## config.mk

```make
export PLATFORM = asap7
export DESIGN_NAME = fetch_ifid_stage
export DESIGN_NICKNAME = d
export VERILOG_FILES = /design/src/rtl/fetch_ifid_stage.sv
export SDC_FILE = /design/constraint.sdc
export NUM_CORES = 1
export LEC_CHECK = 0
export ABC_AREA = 1
export BUFFER_PORTS_ARGS = -buffer_cell BUFx2_ASAP7_75t_R
export CAP_MARGIN = 5
export CORE_MARGIN = 3
export CORE_UTILIZATION = 35
export CORNER = TC
export DETAILED_ROUTE_END_ITERATION = 10
export SLEW_MARGIN = 20
export SYNTH_ARGS = -nofsm -noshare
export SYNTH_HDL_FRONTEND = slang
export SYNTH_SLANG_ARGS = --single-unit
```

## constraint.sdc

```tcl
# times in ps, capacitances in fF
create_clock -name clk -period 330 [get_ports clk]
set_input_delay 66 -clock clk [delete_from_list [all_inputs] [get_ports clk]]
set_output_delay 66 -clock clk [all_outputs]
set_load 5 [all_outputs]
```

## src/rtl/fetch_ifid_stage.sv

```systemverilog
// -----------------------------------------------------------------------------
// fetch_ifid_stage
//   Instruction-fetch stage and IF/ID pipeline register for the 16-bit,
//   4-bit-opcode pipelined core. Owns the PC, drives the instruction-memory
//   address, latches fetched words into IF/ID and decodes the opcode, source
//   and destination register fields for the load-use hazard detector.
//   Honours hazard stalls and branch-redirect flushes, freezes fetch on HLT
//   and keeps saturating stall/flush event counters.
//
// Ports:
//   clk            in   clock, all state updates on rising edge
//   rst            in   synchronous active-high reset
//   stall_en       in   load-use stall: hold PC and IF/ID
//   br_taken       in   branch resolved taken in ID: redirect fetch
//   br_target      in   redirect PC (bit 0 ignored)
//   imem_addr      out  instruction-memory address (= pc)
//   imem_data      in   instruction word, combinational from imem_addr
//   if_id_instr    out  latched instruction
//   if_id_pc_plus2 out  PC+2 of the latched instruction
//   if_id_valid    out  1 = real instruction, 0 = bubble
//   dec_opcode     out  opcode field, 0 when invalid
//   srcReg1        out  first source register, 0 when invalid
//   srcReg2        out  second source register, 0 when invalid
//   dstReg         out  destination register, 0 when invalid
//   halted         out  HLT has reached IF/ID, core stopping
//   stall_cnt      out  honoured stall cycles (saturating)
//   flush_cnt      out  branch redirects taken (saturating)
// -----------------------------------------------------------------------------
module fetch_ifid_stage #(
    parameter logic [15:0] RESET_PC   = 16'h0000,
    parameter int          CNT_W      = 16,
    parameter logic [3:0]  HLT_OPCODE = 4'b1111
) (
    input  logic             clk,
    input  logic             rst,
    input  logic             stall_en,
    input  logic             br_taken,
    input  logic [15:0]      br_target,
    output logic [15:0]      imem_addr,
    input  logic [15:0]      imem_data,
    output logic [15:0]      if_id_instr,
    output logic [15:0]      if_id_pc_plus2,
    output logic             if_id_valid,
    output logic [3:0]       dec_opcode,
    output logic [3:0]       srcReg1,
    output logic [3:0]       srcReg2,
    output logic [3:0]       dstReg,
    output logic             halted,
    output logic [CNT_W-1:0] stall_cnt,
    output logic [CNT_W-1:0] flush_cnt
);

    typedef enum logic [0:0] {
        ST_RUN  = 1'b0,
        ST_HALT = 1'b1
    } state_t;

    // Saturating increment: holds at all-ones instead of wrapping.
    function automatic logic [CNT_W-1:0] sat_inc(input logic [CNT_W-1:0] v);
        if (&v) begin
            sat_inc = v;
        end else begin
            sat_inc = v + {{(CNT_W-1){1'b0}}, 1'b1};
        end
    endfunction

    state_t           state_q, state_d;
    logic [15:0]      pc_q, pc_d;
    logic [15:0]      instr_q, instr_d;
    logic [15:0]      pcp2_q, pcp2_d;
    logic             valid_q, valid_d;
    logic             halted_q, halted_d;
    logic [CNT_W-1:0] stall_cnt_q, stall_cnt_d;
    logic [CNT_W-1:0] flush_cnt_q, flush_cnt_d;

    logic [15:0]      pc_plus2_s;
    logic             if_id_is_hlt_s;

    // 16-bit modulo increment; FFFE wraps to 0000.
    assign pc_plus2_s     = pc_q + 16'd2;
    assign if_id_is_hlt_s = valid_q && (instr_q[15:12] == HLT_OPCODE);

    // Next-state logic: priority stall > redirect > halt > normal fetch.
    always_comb begin
        state_d     = state_q;
        pc_d        = pc_q;
        instr_d     = instr_q;
        pcp2_d      = pcp2_q;
        valid_d     = valid_q;
        halted_d    = halted_q;
        stall_cnt_d = stall_cnt_q;
        flush_cnt_d = flush_cnt_q;

        if (stall_en) begin
            // Everything holds; a concurrent br_taken re-resolves next cycle.
            stall_cnt_d = sat_inc(stall_cnt_q);
        end else if (br_taken) begin
            // Redirect squashes IF/ID, including a speculatively fetched HLT.
            pc_d        = br_target & 16'hFFFE;
            instr_d     = 16'h0000;
            pcp2_d      = 16'h0000;
            valid_d     = 1'b0;
            halted_d    = 1'b0;
            state_d     = ST_RUN;
            flush_cnt_d = sat_inc(flush_cnt_q);
        end else begin
            case (state_q)
                ST_RUN: begin
                    instr_d = imem_data;
                    pcp2_d  = pc_plus2_s;
                    valid_d = 1'b1;
                    if (imem_data[15:12] == HLT_OPCODE) begin
                        // PC freezes on the HLT so nothing past it is fetched.
                        state_d = ST_HALT;
                    end else begin
                        pc_d = pc_plus2_s;
                    end
                end
                ST_HALT: begin
                    if (if_id_is_hlt_s) begin
                        instr_d  = 16'h0000;
                        pcp2_d   = 16'h0000;
                        valid_d  = 1'b0;
                        halted_d = 1'b1;
                    end else begin
                        halted_d = halted_q;
                    end
                end
                default: begin
                    state_d = ST_RUN;
                end
            endcase
        end
    end

    // State register with synchronous reset overriding all other inputs.
    always_ff @(posedge clk) begin
        if (rst) begin
            state_q     <= ST_RUN;
            pc_q        <= RESET_PC & 16'hFFFE;
            instr_q     <= 16'h0000;
            pcp2_q      <= 16'h0000;
            valid_q     <= 1'b0;
            halted_q    <= 1'b0;
            stall_cnt_q <= {CNT_W{1'b0}};
            flush_cnt_q <= {CNT_W{1'b0}};
        end else begin
            state_q     <= state_d;
            pc_q        <= pc_d;
            instr_q     <= instr_d;
            pcp2_q      <= pcp2_d;
            valid_q     <= valid_d;
            halted_q    <= halted_d;
            stall_cnt_q <= stall_cnt_d;
            flush_cnt_q <= flush_cnt_d;
        end
    end

    // Decode fields from IF/ID; all zero for a bubble.
    always_comb begin
        dec_opcode = 4'h0;
        srcReg1    = 4'h0;
        srcReg2    = 4'h0;
        dstReg     = 4'h0;
        if (valid_q) begin
            dec_opcode = instr_q[15:12];
            dstReg     = instr_q[11:8];
            case (instr_q[15:12])
                4'b1010, 4'b1011: srcReg1 = instr_q[11:8]; // LLB/LHB read rd
                default:          srcReg1 = instr_q[7:4];
            endcase
            case (instr_q[15:12])
                4'b1001: srcReg2 = instr_q[11:8];          // SW reads data reg
                default: srcReg2 = instr_q[3:0];
            endcase
        end else begin
            dec_opcode = 4'h0;
        end
    end

    assign imem_addr      = pc_q;
    assign if_id_instr    = instr_q;
    assign if_id_pc_plus2 = pcp2_q;
    assign if_id_valid    = valid_q;
    assign halted         = halted_q;
    assign stall_cnt      = stall_cnt_q;
    assign flush_cnt      = flush_cnt_q;

endmodule

```

==> results of run 1 <==
==> registers in the layout, indices dropped and copies added, names as in the netlist <==
signal,count
if_id_pc_plus2,15
flush_cnt,16
if_id_instr,16
if_id_valid,1
imem_addr,15
state_q,1
halted,1
stall_cnt,16
==> logic make-up (layout without fill, tap and decap cells) <==
kind of cell    Yosys count  count (layout)  share of synthesized area, %
compound gates          150             150                         22.43
xor+xnor                 15              15                         3.338
buf+inv                 131             263                         10.17
flops                    81              81                         32.38
other cells               1               2                       0.05996
simple gates            231             231                         31.62
==> stage by stage <==
stage,hold slack (ps),cells,power (mW)
finish,22.17,846,0.6404
global route,16.90,846,0.6607
CTS,18.82,845,0.6461
detailed placement,58.07,825,0.4491
global placement,57.45,825,0.4479
floorplan,56.03,610,0.4206
==> power groups by stage <==
stage	combinational [mW]	sequential [mW]	clock [mW]
6_report	0.124	0.312	0.204
5_1_grt	0.131	0.313	0.217
4_1_cts	0.126	0.312	0.208
3_5_place_dp	0.124	0.325	0
3_3_place_gp	0.123	0.325	0
2_1_floorplan	0.0972	0.323	0
==> Yosys cell counts, types with 2 or more instances <==
| cell | n |
|---|---|
| AND2x2 | 27 |
| AND3x1 | 55 |
| AND4x1 | 4 |
| AO21x1 | 30 |
| AO31x2 | 2 |
| AOI211x1 | 4 |
| AOI21x1 | 38 |
| BUFx2 | 27 |
| BUFx3 | 5 |
| BUFx6f | 2 |
| DFFHQNx1 | 81 |
| INVx1 | 84 |
| INVx2 | 10 |
| NAND2x1 | 38 |
| NAND2x2 | 4 |
| NAND3x1 | 18 |
| NOR2x1 | 60 |
| NOR2x2 | 3 |
| NOR3x1 | 8 |
| OA211x2 | 9 |
| OA21x2 | 49 |
| OAI21x1 | 17 |
| OR2x2 | 3 |
| OR3x1 | 6 |
| XOR2x1 | 2 |
| XOR2x2 | 12 |
==> worst paths after layout <==
kind / end / slack [ps] / depth (start not counted)
max reg2reg: flush_cnt[9] / 26 / 8
min reg2reg: flush_cnt[15] / 58 / 1
max: srcReg2[2] / -1 / 5
min: imem_addr[11] / 22 / 3
==> repair_timing <==
| action | 4_1_cts | 5_1_grt |
|---|---|---|
| setup buffers | 4 | 1 |
| pin swaps | 2 | 2 |
| hold buffers | 0 | 0 |
| resized for setup | 16 | 1 |
| hold endpoints to repair | 0 | 0 |
| endpoints found under the setup margin | 8 | 8 |
==> critical path, stage by stage (launching register included) <==
cell	delay (ps)
DFFHQNx1	60
INVx2	18
AND4x2	51
NAND2x1	12
OA211x2	38
BUFx6f	21
==> area by class of cell <==
type                       instances  share of cell area (%)
clock buffer                      16                   2.199
multi-input combinational        396                   48.34
inverter                          96                   5.186
sequential                        81                   27.19
tie                                2                  0.1007
timing repair buffer             151                   13.49
tap                              104                   3.491
==> layer usage <==
metal / up-vias / share of wire [%] / track usage (%)
M7: - / 0 / 0
M6: 0 / 0 / 0
M5: 0 / 7.0 / 2.741
M4: 83 / 12 / 3.062
M3: 251 / 43 / 9.790
M2: 2813 / 38 / 11.16
M1: 2213 / - / -
==> summary.md, run 1 <==
| Metric | Value |
|---|---|
| Status | finished, violations left |
| Failing checks | negative setup slack |
| Synth area leader | DFFHQNx1 |
| Core Area | 201.7 sq um |
| Initial Util | 36.17% |
| Synth area leaders | DFFHQNx1 (32%), NOR2x1 (7.2%), OA21x2 (6.9%) |
| DRC | 0 |
| Fraction of power spent switching nets | 28.97% |
| First-pass GRT wire length | 2841 microns |
| Routed wire length | 1893 microns |
| Most common cell after layout, fill and taps aside | BUFx2 |
| Worst Skew | 4.111 ps |
| Internal | 454.8 uW |
| CP required | 264 ps |
| Startpoint types | register |
| M2 wire length | 727 microns |
| Port Buffers | 130 |
| Combinational Power Share | 19.4% |
| Critical path launch point | if_id_instr[15] |
| Largest net degree at the start of global routing | 37 |
| Clk slew on worst S/H paths | 25 ps |
| Net count, final | 773 |
| Sequential power share | 48.8% |
| Hpwl dp | 1518 microns |
| Period utilization | 100.4% |
| Vert. Die Dim | 20.44 microns |
| CP Capture Type | output port |
| M4 routed WL | 227 microns |
| Fraction of registers with async set/reset | 0% |
| Share of cells above drive strength 1 | 40.30% |
| H-tree Lvls | 3 |
| Power Dens Cells | 7373 nW/um^2 |
| Most frequent cells in the layout | BUFx2 (128), INVx1 (81), DFFHQNx1 (81) |
| Multi-input logic area | 41.99 sq um |
| Min Clock Period, post-route | 331.3 ps |
| Flop and latch count out of synthesis | 81 |
| Min-delay src | br_target[11] |
| Clock Power Share | 31.8% |
| Initial DRC count | 97 |
| Final Cell Area | 86.87 sq um |
| Tot GR Track Use | 5.427% |
| Utilization after layout | 43.07% |
| Critical path fanouts, max | 8 |
| DR WL/cell | 2.238 microns |
| Area Growth Syn to Fin | 19.09% |
| Max VDD drop | 1.660 mV |
| WP data arrival | 265 ps |
| M3 WL post-DR | 805 microns |
| DRT Pass-1 Iters | 4 |
| TNS Setup | -1.564 ps |
| Tightest Hold Check Type | in2reg |
| Filler Cells Inserted | 1075 |
| Num ports | 134 |
| Storage cell area | 23.62 sq um |
| Setup ws final | -1.332 ps |
| Die width | 20.44 microns |
| Synth Instances | 609 |
| Crit path kind | reg2out |
| CTS Buf Count | 9 |
| Mapped Avg Cell Area | 0.1198 sq um |
| Post-Syn Area | 72.94 sq um |
| Slew Viols, Final | 0 |
| Via/cell ratio | 6.336 |
| Cell Area, Placed | 84.07 sq um |
| Clk root buf | BUFx4 |
| Sequential fraction of the synthesis area | 32.38% |
| TritonCTS clock tree | done |
| Net switching power | 185.5 uW |
| Top cell type's share of synthesized area | 32.38% |
| Reg2Reg Launch Point | flush_cnt[0] |
| Setup-failing EPs final | 3 |
| Lkg Pwr | 80.95 nW |
| N_diodes | 0 |
| Synth warn | 1 |
| Fin. Hold Viols | 0 |
| Max_cap viols | 0 |
| Clk buf depth | 2 |
| # rows | 52 |
| Pre-CTS setup slack | 25.63 ps |
| CTS sink cnt | 81 |
| RSZ-0062 raised after global routing | true |
| Synth unique cells | 37 |
| Total die area | 417.6 sq um |
| FMAX | 3018 MHz |
| Worst-skew pair later-pin latency | 65 ps |
| Final ANT Viol Nets | 0 |
| Placer congestion estimate | 0.5324 |
| Worst slew pin tran | 142.6 ps |
| Rel. slew slack | 55.44% |
| GRT overflow | 0 |
| Routed via count | 5360 |
| Ys flop type | DFFHQNx1 |
| Vias in the first global route | 5149 |
Power figures use the tool's default switching activity.
==> run 2: changes to the inputs <==
--- a/config.mk
+++ b/config.mk
@@ -9,9 +9,10 @@
 export BUFFER_PORTS_ARGS = -buffer_cell BUFx2_ASAP7_75t_R
 export CAP_MARGIN = 5
 export CORE_MARGIN = 3
-export CORE_UTILIZATION = 35
+export CORE_UTILIZATION = 55
 export CORNER = TC
 export DETAILED_ROUTE_END_ITERATION = 10
+export PLACE_DENSITY = 0.82
 export SLEW_MARGIN = 20
 export SYNTH_ARGS = -nofsm -noshare
 export SYNTH_HDL_FRONTEND = slang
==> run 2 against run 1 <==
  * The run still ends with negative setup slack unresolved
  * Clock skew decreased by 0.32 ps
  * Final area decreased by 1.0%
  * Cell count decreased by 3.0%
  * Sequential power about the same
  * Total power decreased by 0.52%
==> summary.md, run 2 (synthesis gave the netlist of run 1 again) <==
| Metric | Value |
|---|---|
| M4 routed WL | 239 microns (was 227 microns) |
| Core Area | 126.7 sq um (was 201.7 sq um) |
| DR WL/cell | 2.175 microns (was 2.238 microns) |
| FMAX | 3005 MHz (was 3018 MHz) |
| CP max stage cell | DFFHQNx1 (unchanged) |
| Fraction of power spent switching nets | 28.66% (was 28.97%) |
| Min Clock Period, post-route | 332.8 ps (was 331.3 ps) |
| Fin. Hold Viols | 0 (unchanged) |
| R2r setup slk | 31 ps (was 26 ps) |
| N_diodes | 0 (unchanged) |
| M3 WL post-DR | 773 microns (was 805 microns) |
| CTS sink cnt | 81 (unchanged) |
| Final Cell Area | 85.96 sq um (was 86.87 sq um) |
| Net count, final | 770 (was 773) |
| Worst slew pin tran | 141.7 ps (was 142.6 ps) |
| TritonCTS clock tree | done (unchanged) |
| Rel. slew slack | 55.70% (was 55.44%) |
| Worst path max stage delay | 59 ps (was 60 ps) |
| CP Capture Type | output port (unchanged) |
| Tightest Hold Check Type | in2reg (unchanged) |
| Area Growth Syn to Fin | 17.85% (was 19.09%) |
| Startpoint types | register (unchanged) |
| Period utilization | 100.8% (was 100.4%) |
| Lkg Pwr | 80.47 nW (was 80.95 nW) |
| GRT overflow | 0 (unchanged) |
| Hpwl dp | 1413 microns (was 1518 microns) |
| Largest net degree at the start of global routing | 37 (unchanged) |
| Max VDD drop | 3.114 mV (was 1.660 mV) |
| Clk buf depth | 2 (unchanged) |
| Combinational Power Share | 19.3% (was 19.4%) |
| Critical path launch point | if_id_instr[15] (unchanged) |
| Clk root buf | BUFx4 (unchanged) |
| Via/cell ratio | 6.699 (was 6.336) |
| Setup ws final | -2.805 ps (was -1.332 ps) |
| Setup-failing EPs final | 4 (was 3) |
| RSZ-0062 raised after global routing | true (unchanged) |
| DRT Pass-1 Iters | 4 (unchanged) |
| DRC | 0 (unchanged) |
| Die width | 17.52 microns (was 20.44 microns) |
| Internal | 454.4 uW (was 454.8 uW) |
| Power Dens Cells | 7412 nW/um^2 (was 7373 nW/um^2) |
| Most frequent cells in the layout | BUFx2 (124), INVx1 (81), DFFHQNx1 (81) (was BUFx2 (128), INVx1 (81), DFFHQNx1 (81)) |
| # rows | 41 (was 52) |
| Tot GR Track Use | 6.980% (was 5.427%) |
| Net switching power | 182.6 uW (was 185.5 uW) |
| Filler Cells Inserted | 701 (was 1075) |
| Cell Area, Placed | 83.19 sq um (was 84.07 sq um) |
| Failing checks | negative setup slack (unchanged) |
| Worst path top cell family by delay | simple AND/OR/NAND/NOR gates (unchanged) |
| First-pass GRT wire length | 2719 microns (was 2841 microns) |
| Reg2Reg Launch Point | flush_cnt[0] (unchanged) |
| Port Buffers | 130 (unchanged) |
| Status | finished, violations left (unchanged) |
| Final ANT Viol Nets | 0 (unchanged) |
| Initial Util | 57.56% (was 36.17%) |
| Crit path kind | reg2out (unchanged) |
| Total die area | 306.8 sq um (was 417.6 sq um) |
| Design Power | 637.1 uW (was 640.4 uW) |
| Worst Skew | 3.790 ps (was 4.111 ps) |
| Min-delay src | br_target[11] (unchanged) |
| H-tree Lvls | 3 (unchanged) |
| Clk slew on worst S/H paths | 25 ps (about the same) |
| Critical path fanouts, max | 8 (unchanged) |
| Slew Viols, Final | 0 (unchanged) |
| Worst setup path end | srcReg2[1] (was srcReg2[2]) |
| CP required | 264 ps (about the same) |
| CTS Buf Count | 9 (unchanged) |
| Num ports | 134 (unchanged) |
| Worst-skew pair later-pin latency | 64 ps (was 65 ps) |
| WP data arrival | 267 ps (was 265 ps) |
| Vert. Die Dim | 17.52 microns (was 20.44 microns) |
| R2R depth | 8 (unchanged) |
| Routed via count | 5500 (was 5360) |
| Vias in the first global route | 5192 (was 5149) |
| Crit Reg-Reg Endpoint | flush_cnt[5] (was flush_cnt[9]) |
| Pre-CTS setup slack | 36.41 ps (was 25.63 ps) |
| Routed wire length | 1786 microns (was 1893 microns) |
| WP depth | 5 (unchanged) |
| Initial DRC count | 115 (was 97) |
| Worst hold slack | 23.25 ps (was 22.17 ps) |
| Buffers & Inverters on Critical Path | 2 (unchanged) |
| Most common cell after layout, fill and taps aside | BUFx2 (unchanged) |
| Critical path cell sequence | INVx2 > AND4x2 > NAND2x1 > OA211x2 > BUFx6f (unchanged) |
| Clock Power Share | 31.6% (was 31.8%) |
| Max_cap viols | 0 (unchanged) |
| Share of cells above drive strength 1 | 40.05% (was 40.30%) |
| Sequential power share | 49.0% (was 48.8%) |
| M2 wire length | 668 microns (was 727 microns) |
| Placer congestion estimate | 0.5351 (was 0.5324) |
run 2: area by class of cell:
cell class,instances,area [sq um],area share [%]
sequential,81,23.62,27.48
timing repair buffer,148,11.46,13.33
clock buffer,16,1.910,2.222
inverter,96,4.505,5.241
tie,2,0.08748,0.1018
tap,82,2.391,2.782
multi-input combinational,396,41.99,48.85
run 2: worst min-delay path by stage:
| stage | slack, ps | cells past startpoint | end |
|---|---|---|---|
| after floorplan | 56 | 1 | flush_cnt[15] |
| after global placement | 57 | 1 | flush_cnt[15] |
| after detailed placement | 60 | 1 | flush_cnt[15] |
| after CTS | 21 | 3 | imem_addr[11] |
| after global routing | 19 | 3 | imem_addr[11] |
| final | 23 | 3 | imem_addr[11] |
run 2: per-layer routing:
metal / up-vias / track usage, % / share of wire [%]
M1: 2206 / - / -
M2: 2871 / 14.96 / 37
M3: 339 / 12.71 / 43
M4: 84 / 3.674 / 13
M5: 0 / 2.994 / 5.9
M6: 0 / 0 / 0
M7: - / 0 / 0
run 2: power groups by stage:
stage | combinational [mW] | clock, mW | sequential (mW)
finish | 0.123 | 0.202 | 0.312
global route | 0.130 | 0.214 | 0.313
CTS | 0.124 | 0.204 | 0.312
detailed placement | 0.123 | 0 | 0.325
global placement | 0.122 | 0 | 0.324
floorplan | 0.0972 | 0 | 0.323
run 2: worst register-to-register path: cells and delay by family, from the launching register on:
kind            cells  stage delay, ps
simple gates        4              97
compound gates      2              60
flops               1              74
buf+inv             2              55
run 2: through the flow:
stage               instances  util (%)  setup TNS, ps
finish                    821     67.83         -5.978
global route              821     67.83         -45.92
CTS                       820     67.71         -9.779
detailed placement        801     65.65              0
global placement          801     65.65              0
floorplan                 610         -              0
run 2: timing repair:
| item | CTS | global route |
|---|---|---|
| setup buffers | 3 | 1 |
| endpoints found under the setup margin | 8 | 8 |
| hold buffers | 0 | 0 |
| gates resized for setup | 16 | 5 |
| pin swaps | 3 | 3 |
